Note: the PDK is modified. The flow below ran on IHP SG13G2 with a modified .lib file, in which the cells' delays, pin capacitances and power were randomly rescaled. The results are therefore not those of the original IHP SG13G2. The other PDK files (.lef, .gds, wire RC) are unchanged.

<file path="src/rtl/stack_pkg.sv">
// Shared types and helpers for the parameterised LIFO stack.
// Holds the op encoding and the occupancy-width helper.
package stack_pkg;

  typedef enum logic [1:0] {
    OP_NONE,
    OP_PUSH,
    OP_POP,
    OP_SWAP
  } op_e;

  function automatic int cnt_w(input int depth);
    return $clog2(depth + 1);
  endfunction

endpackage

</file>
<file path="src/rtl/stack_mem.sv">
// Stack storage: DEPTH x WIDTH, one synchronous write port and one
// asynchronous read port. Contents are intentionally not reset.
module stack_mem #(
  parameter int WIDTH = 8,
  parameter int DEPTH = 16,
  parameter int AW    = $clog2(DEPTH)
) (
  input  logic             clk,
  input  logic             we,
  input  logic [AW-1:0]    waddr,
  input  logic [WIDTH-1:0] wdata,
  input  logic [AW-1:0]    raddr,
  output logic [WIDTH-1:0] rdata
);

  logic [WIDTH-1:0] mem_q [DEPTH];

  always_ff @(posedge clk) begin
    if (we) begin
      mem_q[waddr] <= wdata;
    end
  end

  assign rdata = mem_q[raddr];

endmodule

</file>
<file path="src/rtl/param_stack.sv">
// LIFO stack with push/pop/swap, error pulses and optional
// high-water mark (enabled by PARAM_STACK_WATERMARK_EN).
module param_stack
  import stack_pkg::*;
#(
  parameter int WIDTH = 8,
  parameter int DEPTH = 16
) (
  input  logic                      CLK,
  input  logic                      RST_N,
  input  logic                      init,
  input  logic                      push,
  input  logic                      pop,
  input  logic [WIDTH-1:0]          din,
  output logic [WIDTH-1:0]          dout,
  output logic [WIDTH-1:0]          top,
  output logic                      empty,
  output logic                      full,
  output logic [cnt_w(DEPTH)-1:0]   count,
  output logic                      overflow,
  output logic                      underflow,
  output logic [cnt_w(DEPTH)-1:0]   hw_mark
);

  localparam int CW = cnt_w(DEPTH);
  localparam int AW = $clog2(DEPTH);

  op_e              op;
  logic [CW-1:0]    count_q, count_d;
  logic [WIDTH-1:0] dout_q, dout_d;
  logic             ovf_q, ovf_d;
  logic             unf_q, unf_d;
  logic             we;
  logic [AW-1:0]    waddr;
  logic [AW-1:0]    raddr;
  logic [WIDTH-1:0] rdata;

  assign empty = (count_q == '0);
  assign full  = (count_q == CW'(DEPTH));
  assign raddr = AW'(count_q - CW'(1));

  stack_mem #(
    .WIDTH (WIDTH),
    .DEPTH (DEPTH),
    .AW    (AW)
  ) u_mem (
    .clk   (CLK),
    .we    (we),
    .waddr (waddr),
    .wdata (din),
    .raddr (raddr),
    .rdata (rdata)
  );

  always_comb begin
    op = OP_NONE;
    unique case (1'b1)
      (push & pop):  op = OP_SWAP;
      (push & ~pop): op = OP_PUSH;
      (~push & pop): op = OP_POP;
      default:       op = OP_NONE;
    endcase
  end

  always_comb begin
    count_d = count_q;
    dout_d  = dout_q;
    ovf_d   = 1'b0;
    unf_d   = 1'b0;
    we      = 1'b0;
    waddr   = AW'(count_q);
    if (init) begin
      count_d = '0;
      dout_d  = '0;
    end else begin
      unique case (op)
        OP_PUSH: begin
          if (full) begin
            ovf_d = 1'b1;
          end else begin
            we      = 1'b1;
            count_d = count_q + CW'(1);
          end
        end
        OP_POP: begin
          if (empty) begin
            unf_d = 1'b1;
          end else begin
            dout_d  = rdata;
            count_d = count_q - CW'(1);
          end
        end
        OP_SWAP: begin
          // Empty swap passes din straight through; nothing is stored
          if (empty) begin
            dout_d = din;
          end else begin
            dout_d = rdata;
            we     = 1'b1;
            waddr  = raddr;
          end
        end
        default: ;
      endcase
    end
  end

  always_ff @(posedge CLK or negedge RST_N) begin
    if (!RST_N) begin
      count_q <= '0;
      dout_q  <= '0;
      ovf_q   <= 1'b0;
      unf_q   <= 1'b0;
    end else begin
      count_q <= count_d;
      dout_q  <= dout_d;
      ovf_q   <= ovf_d;
      unf_q   <= unf_d;
    end
  end

  assign count     = count_q;
  assign dout      = dout_q;
  assign overflow  = ovf_q;
  assign underflow = unf_q;
  assign top       = empty ? '0 : rdata;

`ifdef PARAM_STACK_WATERMARK_EN
  logic [CW-1:0] hw_q, hw_d;

  always_comb begin
    hw_d = hw_q;
    if (init) begin
      hw_d = '0;
    end else if (count_d > hw_q) begin
      hw_d = count_d;
    end
  end

  always_ff @(posedge CLK or negedge RST_N) begin
    if (!RST_N) begin
      hw_q <= '0;
    end else begin
      hw_q <= hw_d;
    end
  end

  assign hw_mark = hw_q;
`else
  assign hw_mark = '0;
`endif

endmodule

</file>
<file path="config.mk">
export PLATFORM = ihp-sg13g2
export DESIGN_NAME = param_stack
export DESIGN_NICKNAME = d
export VERILOG_FILES = /design/src/rtl/stack_pkg.sv /design/src/rtl/stack_mem.sv /design/src/rtl/param_stack.sv
export SDC_FILE = /design/constraint.sdc
export NUM_CORES = 1
export LEC_CHECK = 0
export BUFFER_PORTS_ARGS = -buffer_cell sg13g2_buf_4
export CORE_MARGIN = 20
export CORE_UTILIZATION = 61
export DETAILED_ROUTE_END_ITERATION = 6
export GPL_TIMING_DRIVEN = 1
export HOLD_SLACK_MARGIN = 0.15
export LIB_FILES = /design/modified/sg13g2_stdcell_typ_1p20V_25C.lib
export PLACE_DENSITY = 0.87
export SETUP_SLACK_MARGIN = 0.3
export SYNTH_ARGS = -nofsm -noshare
export SYNTH_HDL_FRONTEND = slang
export SYNTH_SLANG_ARGS = --single-unit
</file>
<file path="constraint.sdc">
create_clock -name CLK -period 1.9 [get_ports CLK]
set_input_delay 0.095 -clock CLK [delete_from_list [all_inputs] [get_ports CLK]]
set_output_delay 0.095 -clock CLK [all_outputs]
set_load 0.005 [all_outputs]
</file>
<file path="ihp-sg13g2_excerpts/config.mk">
# Excerpt of ihp-sg13g2/config.mk
# The design's config.mk overrides what is set with ?=.
export DONT_USE_CELLS += \
sg13g2_lgcp_1 \
sg13g2_sighold \
sg13g2_slgcp_1 \
sg13g2_dfrbp_2
export MIN_ROUTING_LAYER    ?= Metal2
export MAX_ROUTING_LAYER    ?= Metal5
</file>
<file path="ihp-sg13g2_excerpts/tech.lef">
# Excerpt of ihp-sg13g2/lef/sg13g2_tech.lef
LAYER Metal1
  TYPE ROUTING ;
  DIRECTION HORIZONTAL ;
  PITCH 0.42 ;
  WIDTH 0.16 ;
END Metal1
LAYER Metal2
  TYPE ROUTING ;
  DIRECTION VERTICAL ;
  PITCH 0.48 ;
  WIDTH 0.20 ;
END Metal2
LAYER Metal3
  TYPE ROUTING ;
  DIRECTION HORIZONTAL ;
  PITCH 0.42 ;
  WIDTH 0.20 ;
END Metal3
LAYER Metal4
  TYPE ROUTING ;
  DIRECTION VERTICAL ;
  PITCH 0.48 ;
  WIDTH 0.20 ;
END Metal4
LAYER Metal5
  TYPE ROUTING ;
  DIRECTION HORIZONTAL ;
  PITCH 0.42 ;
  WIDTH 0.20 ;
END Metal5
# Excerpt of ihp-sg13g2/lef/sg13g2_stdcell.lef
SITE CoreSite
  CLASS CORE ;
  SIZE 0.48 BY 3.78 ;
END CoreSite
</file>
<file path="ihp-sg13g2_excerpts/setRC.tcl">
# Excerpt of ihp-sg13g2/setRC.tcl
# kohm/um and pF/um, for estimates until the routed wires are extracted.
set_layer_rc -layer Metal2 -resistance 2.53519E-03 -capacitance 1.69121E-04
set_layer_rc -layer Metal3 -resistance 1.54329E-03 -capacitance 1.82832E-04
set_layer_rc -layer Metal4 -resistance 6.31424E-04 -capacitance 1.66454E-04
set_layer_rc -layer Metal5 -resistance 6.84051E-04 -capacitance 8.57431E-05
set_wire_rc -signal -resistance 2.07259E-03 -capacitance 1.73072E-04
set_wire_rc -clock -resistance 2.48603E-03 -capacitance 1.44812E-04
</file>
<file path="ihp-sg13g2_excerpts/modified/cells.lib">
/* Modified .lib (not the original IHP SG13G2 values) */
/* Excerpt of the modified library that the flow read. Cells: for some kinds of gate, the type with
   the most instances after synthesis of the first run. Some cells of the worst setup path after
   synthesis of the first run are included. Delay tables are given for some arcs of that path, cut
   to the rows and columns near its slews and loads. Of an arc's conditions, only those that set its
   delay on the path are kept. Further tables are examples, with their first few index points only.
   Other cells, attributes and tables are omitted. */
/* /design/modified/sg13g2_stdcell_typ_1p20V_25C.lib (modified) */
library (sg13g2_stdcell_typ_1p20V_25C) {
  delay_model : table_lookup;
  capacitive_load_unit (1,pf);
  leakage_power_unit : "1pW";
  time_unit : "1ns";
  voltage_unit : "1V";
  input_threshold_pct_fall : 50;
  input_threshold_pct_rise : 50;
  nom_voltage : 1.2;
  output_threshold_pct_fall : 50;
  output_threshold_pct_rise : 50;
  slew_lower_threshold_pct_fall : 20;
  slew_lower_threshold_pct_rise : 20;
  slew_upper_threshold_pct_fall : 80;
  slew_upper_threshold_pct_rise : 80;
  power_lut_template (POWER_7x7ds1) {
    variable_1 : input_transition_time;
    variable_2 : total_output_net_capacitance;
  }
  lu_table_template (TIMING_DELAY_7x7ds1) {
    variable_1 : input_net_transition;
    variable_2 : total_output_net_capacitance;
  }
  power_lut_template (passive_POWER_7x1ds1) {
    variable_1 : input_transition_time;
  }
  cell (sg13g2_a21o_1) {
    area : 12.7008;
    pin (X) {
      direction : "output";
      function : "((A1*A2)+B1)";
      timing () {
        related_pin : "A2";
        timing_sense : positive_unate;
        timing_type : combinational;
        when : "!B1";
        cell_rise (TIMING_DELAY_7x7ds1) {
          index_1 ("0.0186, 0.0966");
          index_2 ("0.001, 0.0234, 0.039");
          values ( \
            "0.0796094, 0.145961, 0.187232", \
            "0.110836, 0.177587, 0.218855" \
          );
        }
      }
    }
    pin (A1) {
      direction : "input";
      capacitance : 0.00260888;
    }
    pin (A2) {
      direction : "input";
      capacitance : 0.00269505;
    }
    pin (B1) {
      direction : "input";
      capacitance : 0.00252636;
    }
  }
  cell (sg13g2_a21oi_1) {
    area : 9.072;
    cell_leakage_power : 183.163;
    pin (Y) {
      direction : "output";
      function : "!((A1*A2)+B1)";
      internal_power () {
        related_pin : "B1";
        rise_power (POWER_7x7ds1) {
          index_1 ("0.0186, 0.0966");
          index_2 ("0.001, 0.0234, 0.039");
          values ( \
            "0.0024914, 0.00298849, 0.00294263", \
            "0.00242536, 0.00271201, 0.00276537" \
          );
        }
      }
    }
    pin (A1) {
      direction : "input";
      capacitance : 0.00289336;
    }
    pin (A2) {
      direction : "input";
      capacitance : 0.00292751;
    }
    pin (B1) {
      direction : "input";
      capacitance : 0.00276316;
    }
  }
  cell (sg13g2_and2_1) {
    area : 9.072;
    cell_leakage_power : 200.911;
    pin (X) {
      direction : "output";
      function : "(A*B)";
      timing () {
        related_pin : "A";
        timing_sense : positive_unate;
        timing_type : combinational;
        cell_rise (TIMING_DELAY_7x7ds1) {
          index_1 ("0.0186, 0.0966, 0.174");
          index_2 ("0.001, 0.0234, 0.039");
          values ( \
            "0.0477342, 0.097259, 0.128725", \
            "0.0709108, 0.121136, 0.152548", \
            "0.0861199, 0.13694, 0.168515" \
          );
        }
      }
    }
    pin (A) {
      direction : "input";
      capacitance : 0.00241543;
    }
    pin (B) {
      direction : "input";
      capacitance : 0.00240931;
    }
  }
  cell (sg13g2_buf_1) {
    area : 7.2576;
    cell_leakage_power : 125.761;
    pin (X) {
      direction : "output";
      function : "A";
    }
    pin (A) {
      direction : "input";
      capacitance : 0.00149384;
    }
  }
  cell (sg13g2_buf_8) {
    area : 23.5872;
    pin (X) {
      direction : "output";
      function : "A";
      timing () {
        related_pin : "A";
        timing_sense : positive_unate;
        timing_type : combinational;
        cell_rise (TIMING_DELAY_7x7ds1) {
          index_1 ("0.0186, 0.0966");
          index_2 ("0.001, 0.1872, 0.312");
          values ( \
            "0.0441376, 0.101682, 0.136337", \
            "0.074006, 0.132479, 0.167016" \
          );
        }
      }
    }
    pin (A) {
      direction : "input";
      capacitance : 0.00565341;
    }
  }
  cell (sg13g2_dfrbpq_1) {
    area : 48.9888;
    cell_leakage_power : 1010.82;
    pin (Q) {
      direction : "output";
      function : "IQ";
      timing () {
        related_pin : "CLK";
        timing_sense : non_unate;
        timing_type : rising_edge;
        cell_fall (TIMING_DELAY_7x7ds1) {
          index_1 ("0.0186, 0.0966");
          index_2 ("0.001, 0.0234");
          values ( \
            "0.148114, 0.200753", \
            "0.184218, 0.236979" \
          );
        }
      }
    }
    pin (CLK) {
      direction : "input";
      capacitance : 0.00218805;
      internal_power () {
        rise_power (passive_POWER_7x1ds1) {
          index_1 ("0.0186, 0.0966, 0.174");
          values ( \
            "0.0129248, 0.0124728, 0.0125037" \
          );
        }
      }
    }
    pin (D) {
      direction : "input";
      capacitance : 0.0011215;
    }
    pin (RESET_B) {
      direction : "input";
      capacitance : 0.00401846;
    }
    ff (IQ,IQN) {
      clear : "RESET_B'";
      clocked_on : "CLK";
      next_state : "D";
    }
  }
  cell (sg13g2_inv_1) {
    area : 5.4432;
    cell_leakage_power : 76.8639;
    pin (Y) {
      direction : "output";
      function : "!(A)";
      timing () {
        related_pin : "A";
        timing_sense : negative_unate;
        timing_type : combinational;
        cell_rise (TIMING_DELAY_7x7ds1) {
          index_1 ("0.0186, 0.0966, 0.174");
          index_2 ("0.001, 0.0234, 0.039");
          values ( \
            "0.0162461, 0.0670686, 0.101228", \
            "0.0314684, 0.100629, 0.13615", \
            "0.0390728, 0.127214, 0.166877" \
          );
        }
      }
    }
    pin (A) {
      direction : "input";
      capacitance : 0.00275275;
    }
  }
  cell (sg13g2_mux2_1) {
    area : 18.144;
    cell_leakage_power : 495.141;
    pin (X) {
      direction : "output";
      function : "(!S*A0)+(S*A1)";
      timing () {
        related_pin : "A0";
        timing_sense : positive_unate;
        timing_type : combinational;
        cell_rise (TIMING_DELAY_7x7ds1) {
          index_1 ("0.0186, 0.0966, 0.174");
          index_2 ("0.001, 0.0234");
          values ( \
            "0.0692086, 0.131073", \
            "0.100319, 0.162475", \
            "0.121489, 0.184428" \
          );
        }
      }
      internal_power () {
        related_pin : "S";
        rise_power (POWER_7x7ds1) {
          index_1 ("0.0186, 0.0966, 0.174");
          index_2 ("0.001, 0.0234");
          values ( \
            "0.00816909, 0.00851163", \
            "0.00808689, 0.00841206", \
            "0.00805881, 0.00832026" \
          );
        }
      }
    }
    pin (A0) {
      direction : "input";
      capacitance : 0.00261372;
    }
    pin (A1) {
      direction : "input";
      capacitance : 0.00271153;
    }
    pin (S) {
      direction : "input";
      capacitance : 0.00474729;
    }
  }
  cell (sg13g2_nand2_2) {
    area : 10.8864;
    pin (Y) {
      direction : "output";
      function : "!(A*B)";
      timing () {
        related_pin : "B";
        timing_sense : negative_unate;
        timing_type : combinational;
        cell_fall (TIMING_DELAY_7x7ds1) {
          index_1 ("0.174, 0.3294, 0.6408");
          index_2 ("0.001, 0.0468");
          values ( \
            "0.0636537, 0.181533", \
            "0.0786939, 0.228151", \
            "0.0982341, 0.301032" \
          );
        }
      }
    }
    pin (A) {
      direction : "input";
      capacitance : 0.00503246;
    }
    pin (B) {
      direction : "input";
      capacitance : 0.00514182;
    }
  }
  cell (sg13g2_nand2b_1) {
    area : 9.072;
    cell_leakage_power : 196.786;
    pin (Y) {
      direction : "output";
      function : "!(!A_N*B)";
    }
    pin (A_N) {
      direction : "input";
      capacitance : 0.00201796;
    }
    pin (B) {
      direction : "input";
      capacitance : 0.00272283;
    }
  }
  cell (sg13g2_nor2_1) {
    area : 7.2576;
    cell_leakage_power : 114.434;
    pin (Y) {
      direction : "output";
      function : "!(A+B)";
    }
    pin (A) {
      direction : "input";
      capacitance : 0.00243254;
    }
    pin (B) {
      direction : "input";
      capacitance : 0.00233525;
    }
  }
  cell (sg13g2_nor4_2) {
    area : 21.7728;
    pin (Y) {
      direction : "output";
      function : "!(A+B+C+D)";
      timing () {
        related_pin : "B";
        timing_sense : negative_unate;
        timing_type : combinational;
        cell_rise (TIMING_DELAY_7x7ds1) {
          index_1 ("0.0186, 0.0966, 0.174");
          index_2 ("0.001, 0.0468, 0.078");
          values ( \
            "0.12449, 0.446015, 0.661896", \
            "0.154173, 0.477252, 0.693565", \
            "0.173492, 0.502096, 0.718867" \
          );
        }
      }
    }
    pin (A) {
      direction : "input";
      capacitance : 0.0046071;
    }
    pin (B) {
      direction : "input";
      capacitance : 0.00457373;
    }
    pin (C) {
      direction : "input";
      capacitance : 0.00453765;
    }
    pin (D) {
      direction : "input";
      capacitance : 0.00442718;
    }
  }
  cell (sg13g2_o21ai_1) {
    area : 9.072;
    cell_leakage_power : 132.972;
    pin (Y) {
      direction : "output";
      function : "!((A1+A2)*B1)";
      timing () {
        related_pin : "A2";
        timing_sense : negative_unate;
        timing_type : combinational;
        cell_rise (TIMING_DELAY_7x7ds1) {
          index_1 ("0.0186, 0.0966, 0.174");
          index_2 ("0.001, 0.0234, 0.039");
          values ( \
            "0.0502961, 0.186073, 0.278413", \
            "0.0755918, 0.216713, 0.309356", \
            "0.0933461, 0.246644, 0.339663" \
          );
        }
      }
    }
    pin (A1) {
      direction : "input";
      capacitance : 0.00323669;
    }
    pin (A2) {
      direction : "input";
      capacitance : 0.00320698;
    }
    pin (B1) {
      direction : "input";
      capacitance : 0.00308124;
    }
  }
  cell (sg13g2_or2_1) {
    area : 9.072;
    cell_leakage_power : 116.044;
    pin (X) {
      direction : "output";
      function : "(A+B)";
      timing () {
        related_pin : "A";
        timing_sense : positive_unate;
        timing_type : combinational;
        cell_rise (TIMING_DELAY_7x7ds1) {
          index_1 ("0.0186, 0.0966, 0.174");
          index_2 ("0.001, 0.0234, 0.039");
          values ( \
            "0.037202, 0.0807451, 0.109411", \
            "0.0617301, 0.105618, 0.134319", \
            "0.077548, 0.12201, 0.150684" \
          );
        }
      }
    }
    pin (A) {
      direction : "input";
      capacitance : 0.00209844;
    }
    pin (B) {
      direction : "input";
      capacitance : 0.00195255;
    }
  }
  cell (sg13g2_tiehi) {
    area : 7.2576;
    cell_leakage_power : 92.9058;
    pin (L_HI) {
      direction : "output";
      function : "1";
    }
  }
  cell (sg13g2_xnor2_1) {
    area : 14.5152;
    cell_leakage_power : 379.796;
    pin (Y) {
      direction : "output";
      function : "!(A^B)";
      timing () {
        related_pin : "A";
        timing_sense : non_unate;
        timing_type : combinational;
        cell_rise (TIMING_DELAY_7x7ds1) {
          index_1 ("0.0186, 0.0966");
          index_2 ("0.001, 0.0234, 0.039");
          values ( \
            "0.0565719, 0.193872, 0.287401", \
            "0.0852153, 0.227326, 0.321234" \
          );
        }
      }
    }
    pin (A) {
      direction : "input";
      capacitance : 0.0047223;
    }
    pin (B) {
      direction : "input";
      capacitance : 0.00427418;
    }
  }
}
</file>
Results with the modified .lib:
### Yosys cells after proc, flatten, opt, wreduce, memory -nomap -nowiden

Memory sizes are Yosys's and may differ from the RTL's.
Index checks and enable logic that the tools add are counted.

| word-level totals | value |
|---|---|
| register bits | 15 |
| RAM bits | 128 |
| logic and storage cells | 48 |
| memories | 1 |

Memory list:

| name | words | width | read ports | clocked after Yosys merged registers in | write ports | RTL line | text |
|---|---|---|---|---|---|---|---|
| u_mem.mem_q | 16 | 8 | 1 | 0 | 1 | stack_mem.sv:16 | `logic [WIDTH-1:0] mem_q [DEPTH];` |

| operators by class | value |
|---|---|
| $add $sub $neg | 2 |
| eq/ne operators | 6 |
| mux-type cells | 25 |
| bitwise operators | 5 |
| reduce and logical (&&, ||, !) cells | 5 |

Operators by type and width:

| kind | number |
|---|---|
| two-way mux 8 bit | 4 |
| case mux 8 bit (2 select lines) | 1 |
| two-way mux 5 bit | 3 |
| two-way mux 4 bit | 3 |
| two-way mux 1 bit | 11 |
| case mux 5 bit (2 select lines) | 1 |
| != test 3 bit (second input constant) | 2 |
| case mux 2 bit (3 select lines) | 1 |
| nonzero test 3 bit | 2 |
| adder 5 x 1 -> 5 bit (second input constant) | 1 |
| == test 5 bit (second input constant) | 1 |
| logical NOT 5 bit | 1 |
| subtractor 5 x 1 -> 5 bit (second input constant) | 1 |
| == test 2 bit (second input constant) | 2 |
| AND 1 bit | 3 |
| AND reduction 3 bit | 1 |
| == test 2 x 1 -> 1 bit (second input constant) | 1 |
| NOT 1 bit | 2 |
| case mux 1 bit (2 select lines) | 1 |
| AND reduction 2 bit | 1 |

### Logic depth before layout (Yosys ltp)

Gate-level depths: netlist of the first run.

| depth | value |
|---|---|
| word-level depth | 8 |
| mapped depth | 10 |

### Cells and area by module

From an unflattened synthesis of the first run, not the netlist that was laid out.

| unflattened totals | value |
|---|---|
| cell total of the unflattened synthesis | 519 |
| area, all modules | 12,906.7 um^2 |

Modules (own cells, without submodules):

| module | times used | cells an instance | area an instance (um^2) | seq. area each (um^2) |
|---|---|---|---|---|
| stack_mem | 1 | 387 | 10,893.1 | 6,270.6 |
| param_stack | 1 | 132 | 2,013.6 | 734.8 |

### Worst setup path before layout of the first run

OpenSTA, ideal clock, no wires.

| timing | value |
|---|---|
| path kind | register to register |
| start point | register count_q[1], in the netlist count[1] |
| end point | register dout_q[5], in the netlist dout[5] |
| library setup time | 111 ps |
| arrival | 1,009 ps |
| setup slack | 780 ps |
| stages on the path, launching flop included | 9 |
| clock period less this slack | 1,120 ps |
| path through | dfrbpq_1 buf_16 nor4_2 nand2_2 buf_8 o21ai_1 nor2b_2 buf_8 a21o_1 |

| between the ends | value |
|---|---|
| cells in the longest elaborated chain, start to end | 5 |

RTL lines:

| item | RTL line | text |
|---|---|---|
| start: declaration | param_stack.sv:29 | `logic [CW-1:0] count_q, count_d;` |
| start signal: assignment | param_stack.sv:115 | `count_q <= count_d;` |
| subtractor 5 x 1 -> 5 bit | n/a |  |
| memory read (16 x 8 bit) | n/a |  |
| two-way mux 8 bit (on tied branches) | param_stack.sv:95, param_stack.sv:86 |  |
| case mux 8 bit (2 select lines) | param_stack.sv:76 | `unique case (op)` |
| two-way mux 8 bit | param_stack.sv:72 | `if (init) begin` |
| end signal: assignment | param_stack.sv:116 | `dout_q <= dout_d;` |
| end: declaration | param_stack.sv:30 | `logic [WIDTH-1:0] dout_q, dout_d;` |

Parallel ways exist; a longest one is shown, timed or not. The select of a mux whose other input is x is not followed.
A chain may end at the register's enable or synchronous reset.

### Worst setup path in the final report of the first run

| timing | value |
|---|---|
| start point | register count_q[2], in the netlist count[2] |
| end point | output top[2] |

| between the ends | value |
|---|---|
| cells in the longest elaborated chain, start to end | 3 |

RTL lines:

| item | RTL line | text |
|---|---|---|
| subtractor 5 x 1 -> 5 bit | n/a |  |
| memory read (16 x 8 bit) | n/a |  |
| two-way mux 8 bit (*) | param_stack.sv:126 | `assign top = empty ? '0 : rdata;` |
| end: declaration | param_stack.sv:16 | `output logic [WIDTH-1:0] top,` |

Every way passes the cells marked *; elsewhere a longest branch is shown, timed or not.

### The excerpt's cells in the synthesized netlist of the first run

Cells by type:

| library cell | number | area of all instances (um^2) |
|---|---|---|
| dfrbpq_1 | 143 | 7,005.4 |
| mux2_1 | 134 | 2,431.3 |
| nor2_1 | 38 | 275.8 |
| buf_1 | 37 | 268.5 |
| a21oi_1 | 36 | 326.6 |
| o21ai_1 | 30 | 272.2 |
| nand2b_1 | 21 | 190.5 |
| and2_1 | 17 | 154.2 |
| a21o_1 | 13 | 165.1 |
| inv_1 | 13 | 70.8 |
| buf_8 | 12 | 283.0 |
| or2_1 | 12 | 108.9 |
| xnor2_1 | 5 | 72.6 |
| nor4_2 | 1 | 21.8 |
| nand2_2 | 1 | 10.9 |
| tiehi | 1 | 7.3 |
| other types (21) | 151 | 1,798.9 |
| all cells | 665 | 13,463.6 |

### Cell delays on the worst setup path before layout of the first run

OpenSTA, ideal clock, no wires.

| start of the path | value |
|---|---|
| path kind | register to register |
| clock arrival at the launching flip-flop | 0.0000 ns |

Arc by arc:

| library cell | arc | edges | slew at the input (ns) | fanout | output load (pF) | arc delay (ns) |
|---|---|---|---|---|---|---|
| dfrbpq_1 | CLK->Q | rise->fall | 0.0000 | 2 | 0.0161 | 0.1749 |
| buf_16 | A->X | fall->fall | 0.0554 | 8 | 0.0243 | 0.0670 |
| nor4_2 | B->Y | fall->rise | 0.0172 | 7 | 0.0228 | 0.2773 |
| nand2_2 | B->Y | rise->fall | 0.2921 | 1 | 0.0056 | 0.0892 |
| buf_8 | A->X | fall->fall | 0.0546 | 10 | 0.0341 | 0.0726 |
| o21ai_1 | A2->Y | fall->rise | 0.0232 | 1 | 0.0022 | 0.0590 |
| nor2b_2 | B_N->Y | rise->rise | 0.0510 | 1 | 0.0058 | 0.1268 |
| buf_8 | A->X | rise->rise | 0.0536 | 6 | 0.0167 | 0.0624 |
| a21o_1 | A2->X | rise->rise | 0.0186 | 1 | 0.0011 | 0.0800 |

| at the end point | value |
|---|---|
| arrival | 1.0092 ns |
| data required time | 1.7889 ns |
| setup slack | 0.7797 ns |

Results with the modified .lib:
==> impl_results.md, run 1 <==
- Critical path startpoint category: register
- Core ar.: approximately 21000 um2
- Tcrit/Tclk final: 0.851
- Total die area: between 30000 and 40000 um2
- Buffers on Ports: 37
- TritonRoute pass-1 iters: 5
- Maxcap violations: 0
- N_diodes: 0
- Power Density: 609 nW/um2
- Failing checks: fanout limit
- Antenna viol nets, final: 0
- Maximum root-to-sink buffer count: 3
- Num rows: 38
- CTS tree: done
- Critical-path cell list: buf_2 -> nor4_2 -> buf_2 -> buf_2 -> a21oi_1 -> a221oi_1 -> buf_2 -> a22oi_1 -> nor2_1 -> buf_4
- Die Width: about 190 um
- Vias per std cell: 6.93
- Via Count: approximately 6400
- Post-synth top flop: dfrbpq_1
- Well-tap cell count: 0
- Worst-margin pin slew: 0.340 ns
- FF+latch count, synth: between 100 and 150
- RSZ-0062 raised after global routing: yes
- Worst stage delay on the critical path: between 0.2 and 0.25 ns
- RePlAce Congestion: ~0.56
- Leak: 0.697 uW
- Clk slew on worst S/H paths: 0.02 ns
- Clock Tree Root: buf_8
- FILL cells: approximately 700
- Final hold vios: 0
- Worst Path Required: between 1.5 and 2 ns
- Register area: around 7000 um2
- Max-fanout violation count: 1
- Initial Utilization: 0.632
- CP dominant cell by count: buf_2
- Synthesized cell area: approximately 13000 um2
- Flop pwr share: 0.551
- Comb power frac: 0.131
- Crit path time final: 1.62 ns
- GRT overflow: 0
- Total track usage: 0.117
- HP Class: input port to register
- I/O Pins: 43
- Die height: 189 um
- Synth Warn #: 1
- WL final: about 32000 um
- CTS buffer count: 49
- Area of the multi-input gates: roughly 5500 um2
- CP Data Arrival Time: 1.52 ns
- Cell internal pwr: around 8500 uW
- Max Transition Viols Final: 0
- Slew margin rel.: 0.865
- Outcome: finished, violations left
- Pin count of the biggest net entering global routing: 17
- Skew-Pair Late Insertion Delay: between 0.2 and 0.25 ns
- CP Class: register to output port
- H-tree levels: 5
- Per-cell routed wire length: roughly 35 um
- Psw: approximately 1800 uW
- Area growth syn-to-layout: 25.4%
- Sw Share: 0.177
- Part of the power in the clock network: 0.318
- CP Max Fanout: 8
- Vias in the first global route: ~6300
- Post-synth cell types: 37
- Post-Syn Area per Cell: 20.2 um2
- Nets: 922
- Clock sink count: 143
- Critical path's slowest cell: dfrbpq_2
- Critical Path Sink Type: output port
- Synthesized netlist cell count: approximately 670
- Initial antenna violation count: 0
- Post-DP HPWL: roughly 21000 um
- DRC viols: 0
- Layout cell share with drive strength beyond 1: 0.177
- Peak VDD IR: just over 8 mV
- Setup tns final: 0 ns
- Final hold slack: between 0.2 and 0.25 ns
- Worst Clk Skew: 0.00834 ns
- Seq/Total Area, Yosys: 0.520
- Fmax: around 620 MHz
- Iteration-0 DRC Markers: between 600 and 700
- Setup-failing EPs final: 0
- First-pass GRT wire length: 47400 um
==> cell usage after synthesis, types with 2 or more instances <==
library cell	instances	share of area
nor2b_2	6	0.0057
a21o_1	13	0.012
xnor2_1	5	0.0054
nor2b_1	8	0.0054
nor2_1	38	0.020
o21ai_1	30	0.020
dfrbpq_1	143	0.52
nand2_1	21	0.011
buf_8	12	0.021
or3_1	2	0.0019
buf_4	3	0.0032
nor2_2	2	0.0016
a221oi_1	18	0.019
mux2_1	134	0.18
nor3_2	2	0.0024
buf_2	24	0.016
inv_1	13	0.0053
mux4_1	7	0.020
and2_1	17	0.011
or2_1	12	0.0081
nand3b_1	2	0.0019
a21oi_1	36	0.024
nor3_1	9	0.0061
nand2b_1	21	0.014
nor4_1	4	0.0032
buf_1	37	0.020
nand3_1	10	0.0067
a22oi_1	27	0.022
==> timing repair <==
action                     CTS  global route
pin swaps                    6            17
hold endpoints to repair    42             0
setup endpoints to repair    9            95
hold buffers                13             0
setup buffers                3            18
resized for setup           24            35
==> critical path, delay by kind of cell, from the launching register on <==
family | cells | cell delay [ns]
AO/OA/AOI/OAI | 3 | 0.29
flip-flops | 1 | 0.22
buffers and inverters | 5 | 0.51
AND/OR/NAND/NOR | 2 | 0.27
==> cell families (layout without fill, tap and decap cells) <==
family / Yosys count / count (layout) / share of synthesized area
compound gates: 124 / 124 / 0.0979
xor+xnor: 5 / 5 / 0.00539
buf+inv: 92 / 218 / 0.0703
flops: 143 / 143 / 0.520
mux: 141 / 141 / 0.200
other cells: 2 / 133 / 0.00108
simple gates: 158 / 158 / 0.105
==> registers in the layout (all words and copies together), names as in the netlist <==
name and count:
underflow 1, dout 8, count 5, u_mem.mem_q 128, overflow 1
==> power groups by stage <==
stage,registers (uW),logic [uW],clock network [uW]
final,5670,1350,3270
after global routing,5700,1430,3400
after CTS,5660,1190,3250
after detailed placement,5680,1110,0
after global placement,5660,1060,0
after floorplan,5600,836,0
==> per-layer routing <==
layer	up-vias	GRT usage	part of all wire	routed length [um]
Metal4	37	0.0232	0.13	4170
Metal3	537	0.171	0.41	13000
Metal5	-	0	0.0066	213
Metal1	2825	-	-	-
Metal2	2987	0.291	0.46	14700
==> cell type report <==
type	instances	share of cell area
sequential	143	0.415
multi-input combinational	428	0.328
clock buffer	64	0.102
timing repair buffer	139	0.0918
tie	133	0.0572
inverter	15	0.00570
==> worst paths after layout <==
check,from,end,slack (ns),depth (start not counted)
worst max-delay path,count[2],top[2],0.28,10
worst min-delay path,push,dout[0],0.22,4
worst max register to register,count[1],u_mem.mem_q[1][5],0.31,8
worst min register to register,u_mem.mem_q[7][0],u_mem.mem_q[7][0],0.29,1
max in group asynchronous,RST_N,dout[1],1.33,3
min in group asynchronous,RST_N,count[0],0.34,2
==> placed cells by master, fill, tap and decap left out, types with 7 or more instances in the layout <==
| master | count |
|---|---|
| a21o_1 | 13 |
| a21oi_1 | 34 |
| a221oi_1 | 18 |
| a22oi_1 | 27 |
| and2_1 | 17 |
| buf_1 | 55 |
| buf_16 | 16 |
| buf_2 | 22 |
| buf_4 | 61 |
| buf_8 | 36 |
| dfrbpq_1 | 140 |
| dlygate4sd3_1 | 13 |
| inv_1 | 11 |
| mux2_1 | 134 |
| mux4_1 | 7 |
| nand2_1 | 21 |
| nand2b_1 | 21 |
| nand3_1 | 10 |
| nor2_1 | 34 |
| nor2b_2 | 8 |
| nor3_1 | 8 |
| o21ai_1 | 30 |
| or2_1 | 12 |
| tiehi | 128 |
==> through the flow <==
step	std cells	instance area [um2]	worst slack (ns)	power [uW]	utilization
finish	922	16900	0.284	10300	0.792
global route	922	16900	0.206	10500	0.792
CTS	904	16600	0.305	10100	0.779
detailed placement	824	14600	0.346	6790	0.685
global placement	824	14600	0.393	6720	0.685
floorplan	796	14400	0.780	6440	-
(Power assumes the default switching activity.)
==> run 2, diff against run 1 <==
--- a/config.mk
+++ b/config.mk
@@ -6,9 +6,9 @@
 export NUM_CORES = 1
 export LEC_CHECK = 0
 export BUFFER_PORTS_ARGS = -buffer_cell sg13g2_buf_4
-export CORE_MARGIN = 20
 export CORE_UTILIZATION = 61
 export DETAILED_ROUTE_END_ITERATION = 6
+export GPL_ROUTABILITY_DRIVEN = 0
 export GPL_TIMING_DRIVEN = 1
 export HOLD_SLACK_MARGIN = 0.15
 export LIB_FILES = /design/modified/sg13g2_stdcell_typ_1p20V_25C.lib
Results with the modified .lib:
==> impl_results.md, run 2 (synthesis results as in run 1) <==
- Part of the power in the clock network: 0.318
- Critical path buffer and inverter count: 10
- Initial antenna violation count: 0
- H-tree levels: 5
- Max layer used: Metal5
- Placed cell areas: 14600 um2
- CP Class: register to register
- Flop pwr share: 0.550
- Comb power frac: 0.132
- Maximum root-to-sink buffer count: 3
- Via Count: roughly 6500
- Largest register by flop count: u_mem.mem_q
- Sw Share: 0.180
- RSZ-0062 raised after global routing: no
- Per-cell routed wire length: approximately 36 um
- Clock sink count: between 100 and 150
- Vias per std cell: between 7 and 8
- Worst Path Required: between 2 and 2.5 ns
- Crit path time final: 1.64 ns
- Wire length on Metal2: between 15000 and 20000 um
- Well-tap cell count: 0
- DRC viols: 0
- Core ar.: approximately 21000 um2
- Skew-Pair Late Insertion Delay: between 0.2 and 0.3 ns
- Worst Clk Skew: approximately 0.012 ns
- Critical-path cell list: buf_2 -> inv_2 -> buf_4 -> a22oi_1 -> a21o_1 -> a221oi_1 -> buf_2 -> buf_1 -> buf_1 -> buf_1 -> buf_1 -> buf_1 -> buf_1 -> nor4_2 -> o21ai_1
- Final hold vios: 0
- Layout cell share with drive strength beyond 1: 0.172
- WL final: 33400 um
- Num rows: 38
- Nets: 926
- Tcrit/Tclk final: 0.861
- Leak: 0.696 uW
- Pin count of the biggest net entering global routing: 17
- Post-layout utilization of the core: 0.795
- First-pass GRT wire length: between 40000 and 50000 um
- Antenna viol nets, final: 0
- Outcome: finished, violations left
- Commonest non-fill, non-tap cell in the layout: dfrbpq_1
- Buffers on Ports: 37
- Clk slew on worst S/H paths: approximately 0.020 ns
- Max-fanout violation count: 1
- Clock Tree Root: buf_8
- I/O Pins: 43
- CTS tree: done
- Power Density: between 600 and 700 nW/um2
- CP delay by family, top: buffers and inverters
- HP Class: register to register
- CP dominant cell by count: buf_1
- Critical path startpoint category: register
- Max reg flops: 128
- Total track usage: 0.126
- Cell internal pwr: approximately 8500 uW
- CTS buffer count: 49
- Fmax: roughly 600 MHz
- Max Transition Viols Final: 0
- FILL cells: 651
- Psw: around 1900 uW
- Setup tns final: 0 ns
- CP Max Fanout: 8
- Metal4 WL: about 5100 um
- Post-DP HPWL: 20400 um
- Critical Path Sink Type: register
- Die height: approximately 180 um
- Vias in the first global route: ~6300
- Die Width: ~180 um
- Metal3 WL: 13000 um
- CP Data Arrival Time: approximately 1.8 ns
- Iteration-0 DRC Markers: between 600 and 700
- Peak VDD IR: approximately 3.8 mV
- Setup-failing EPs final: 0
- Initial Utilization: 0.634
- Total die area: about 34000 um2
- Area growth syn-to-layout: 25.4%
- N_diodes: 0
- Commonest cells after routing, fill and taps aside: dfrbpq_1 (139), mux2_1 (134), tiehi (128)
- Failing checks: fanout limit
- Worst stage delay on the critical path: about 0.21 ns
- Slew margin rel.: 0.867
- Cell area after layout: 16900 um2
- Maxcap violations: 0
- GRT overflow: 0
- Worst-margin pin slew: ~0.33 ns
- TritonRoute pass-1 iters: 5
- Critical path's slowest cell: dfrbpq_2
-- run 2: cell count changes in the layout (fill, tap and decap cells not counted), sizes merged --
| cell | change |
|---|---|
| buf | +5 |
| dlygate4sd3 | -1 |
-- run 2: final timing paths --
path	start	end	slack, ns	depth (start not counted)
worst min-delay path	dout[4]	dout[4]	0.28	2
min in group asynchronous	RST_N	count[3]	0.32	2
worst max-delay path	count[0]	dout[3]	0.26	15
max in group asynchronous	RST_N	dout[2]	1.32	3
worst min register to register	dout[4]	dout[4]	0.28	2
worst max register to register	count[0]	dout[3]	0.26	15
-- run 2: power groups by stage --
stage / logic, uW / clock network [uW] / registers [uW]
after floorplan: 836 / 0 / 5600
after global placement: 1070 / 0 / 5650
after detailed placement: 1110 / 0 / 5670
after CTS: 1180 / 3260 / 5650
after global routing: 1440 / 3400 / 5690
final: 1360 / 3270 / 5670
-- run 2: metal layers --
layer   GRT usage  up-vias
Metal4     0.0230       58
Metal1          -     2834
Metal2      0.322     3032
Metal3      0.178      619
Metal5          0        -
-- run 2: worst register-to-register path, stage by stage, from the launching register on --
cell and delay [ns]:
dfrbpq_2 0.21, buf_2 0.11, inv_2 0.07, buf_4 0.09
a22oi_1 0.07, a21o_1 0.17, a221oi_1 0.10, buf_2 0.09
buf_1 0.06, buf_1 0.05, buf_1 0.05, buf_1 0.05
buf_1 0.05, buf_1 0.05, nor4_2 0.18, o21ai_1 0.12
-- run 2: layout make-up --
type | count | area [um2] | area share
inverters | 15 | 96.2 | 0.00570
repair buffers | 143 | 1540 | 0.0913
flip-flops and latches | 143 | 7010 | 0.415
tie cells | 133 | 965 | 0.0572
multi-input cells | 428 | 5540 | 0.328
clock buffers | 64 | 1720 | 0.102
-- run 2: metrics by stage --
stage          total power, uW  instances  hold WS [ns]  setup slack (ns)
5_1_grt                  10500        926         0.287             0.231
3_3_place_gp              6730        825         0.252             0.433
4_1_cts                  10100        907         0.259             0.305
2_1_floorplan             6440        796         0.188             0.780
6_report                 10300        926         0.283             0.264
3_5_place_dp              6780        825         0.254             0.372
-- run 2: timing repair --
item	CTS	global route
hold buffers	12	0
endpoints found under the setup margin	8	64
setup buffers	6	19
gates resized for setup	18	35
hold endpoints to repair	44	0
pin swaps	5	18
==> run 3, diff against run 2 <==
==> constraint.sdc (replaced) <==
create_clock -name CLK -period 1.8 [get_ports CLK]
set_input_delay 0.09 -clock CLK [delete_from_list [all_inputs] [get_ports CLK]]
set_output_delay 0.09 -clock CLK [all_outputs]
set_load 0.005 [all_outputs]
Results with the modified .lib:
==> impl_results.md, run 3 (synthesis results as in run 1) <==
- Metal3 WL: roughly 14000 um
- Max reg flops: about 130
- Skew-Pair Late Insertion Delay: around 0.25 ns
- CP Max Fanout: 8
- WL final: slightly below 40000 um
- Hold Crit Depth: 1
- Sw Share: 0.195
- Worst Clk Skew: 0.00992 ns
- R2R depth: 9
- Iteration-0 DRC Markers: ~1000
- CTS buffer count: between 40 and 50
- Total die area: ~34000 um2
- Metal4 WL: around 7400 um
- Flop2flop setup slack: about 0.13 ns
- Die Width: around 180 um
- HP Class: register to register
- Register area: between 7000 and 8000 um2
- Hold path startpoint: u_mem.mem_q[3][0]
- FILL cells: 600
- Setup-failing EPs final: 0
- Total track usage: 0.131
- CP Data Arrival Time: between 1.5 and 2 ns
- Area of the multi-input gates: about 5600 um2
- CP delay by family, top: simple AND/OR/NAND/NOR gates
- H-tree levels: 5
- Worst-margin pin slew: between 0.3 and 0.4 ns
- Critical path's slowest cell: nor2b_2
- Post-layout utilization of the core: 0.813
- I/O Pins: 43
- Buffers on Ports: 37
- Area growth syn-to-layout: 28.1%
- RSZ-0062 raised after global routing: yes
- Critical-path cell list: buf_8 -> nor4_2 -> buf_1 -> nand2_2 -> buf_1 -> o21ai_1 -> nor2b_2 -> buf_1 -> a21o_1
- Pin count of the biggest net entering global routing: 17
- TritonRoute pass-1 iters: 5
- Fmax: about 600 MHz
- Initial Utilization: 0.634
- First-pass GRT wire length: roughly 49000 um
- DRC viols: 0
- Post-DP HPWL: ~20000 um
- Cell internal pwr: 9000 uW
- Critical Path Sink Type: register
- Nets: 951
- Layout cell share with drive strength beyond 1: 0.186
- Worst Path Required: 1.93 ns
- Vias in the first global route: approximately 6400
- Clock Tree Root: buf_8
- Final WS setup: 0.132 ns
- Cell area after layout: 17300 um2
- Wire length on Metal2: about 16000 um
- Slew margin rel.: 0.867
- Num rows: 38
- Placed cell areas: 14600 um2
- Core ar.: between 20000 and 25000 um2
- Critical path startpoint category: register
- Reg2reg start: count[1]
- Worst stage delay on the critical path: 0.25 ns
- Part of the power in the clock network: 0.318
- Flop pwr share: 0.538
- N_diodes: 0
- Well-tap cell count: 0
- Outcome: finished, violations left
- Die height: ~180 um
- RR Endpoint: dout[5]
- Commonest cells after routing, fill and taps aside: dfrbpq_1 (139), mux2_1 (134), tiehi (128)
- Power Density: ~650 nW/um2
- Peak VDD IR: between 10 and 15 mV
- Initial antenna violation count: 0
- Crit path time final: ~1.7 ns
- Via Count: between 7000 and 8000
- Max-fanout violation count: 1
- Setup tns final: 0 ns
- Clk slew on worst S/H paths: approximately 0.02 ns
- Leak: ~0.68 uW
- Failing checks: fanout limit
- CTS tree: done
- Hold endpoint: u_mem.mem_q[3][0]
- Clock sink count: between 100 and 150
- Comb power frac: 0.144
- Maximum root-to-sink buffer count: 3
- Final hold vios: 0
- GRT overflow: 0
- Per-cell routed wire length: 40.9 um
- Max Transition Viols Final: 0
- Largest register by flop count: u_mem.mem_q
- CP dominant cell by count: buf_1
- CP Class: register to register
- Dpl ws: 0.221 ns
- Psw: around 2200 uW
- Maxcap violations: 0
- Vias per std cell: around 7.6
- Critical path buffer and inverter count: 4
- Antenna viol nets, final: 0
- Commonest non-fill, non-tap cell in the layout: dfrbpq_1
- Tcrit/Tclk final: 0.927
-- run 3: stage by stage --
| step | total power, uW | hold WS [ns] | cells |
|---|---|---|---|
| after CTS | 10700 | 0.266 | 913 |
| after global routing | 11400 | 0.299 | 951 |
| after floorplan | 6800 | 0.183 | 796 |
| final | 11200 | 0.292 | 951 |
| after detailed placement | 7160 | 0.242 | 824 |
| after global placement | 7100 | 0.239 | 824 |
-- run 3: area by class of cell --
cell class                      count  share of cell area
Sequential cell                   143               0.406
Multi-Input combinational cell    428               0.323
Timing Repair Buffer              168               0.109
Clock buffer                       64              0.0998
Tie cell                          133              0.0559
Inverter                           15             0.00589
-- run 3: metal layers --
metal,track usage,part of all wire
Metal4,0.0306,0.19
Metal5,0,0.015
Metal2,0.331,0.42
Metal3,0.183,0.37
-- run 3: worst register-to-register path, stage delays in order, from the launching register on --
cell      delay [ns]
dfrbpq_2        0.19
buf_8           0.08
nor4_2          0.21
buf_1           0.15
nand2_2         0.11
buf_1           0.17
o21ai_1         0.19
nor2b_2         0.25
buf_1           0.10
a21o_1          0.11
-- run 3: worst max-delay path by stage --
stage                         from                end  slack, ns  cells past startpoint
after detailed placement  count[1]            dout[6]       0.22                     10
after floorplan           count[1]            dout[5]       0.68                      8
final                     count[1]            dout[5]       0.13                      9
after global placement    count[1]            dout[6]       0.24                     10
after global routing      count[1]  u_mem.mem_q[5][6]       0.13                     10
after CTS                 count[1]             top[0]       0.30                     10
-- run 3: power groups by stage --
stage / Combinational [uW] / Sequential, uW / Clock, uW
2_1_floorplan: 883 / 5910 / 0
3_3_place_gp: 1130 / 5970 / 0
3_5_place_dp: 1160 / 6000 / 0
4_1_cts: 1280 / 5980 / 3440
5_1_grt: 1680 / 6030 / 3700
6_report: 1610 / 6020 / 3560
-- run 3: repair_timing --
item / 4_1_cts / 5_1_grt
pin swaps: 12 / 18
hold buffers: 13 / 0
endpoints found under the hold margin: 51 / 0
endpoints found under the setup margin: 30 / 71
setup buffers: 12 / 38
gates resized for setup: 43 / 43
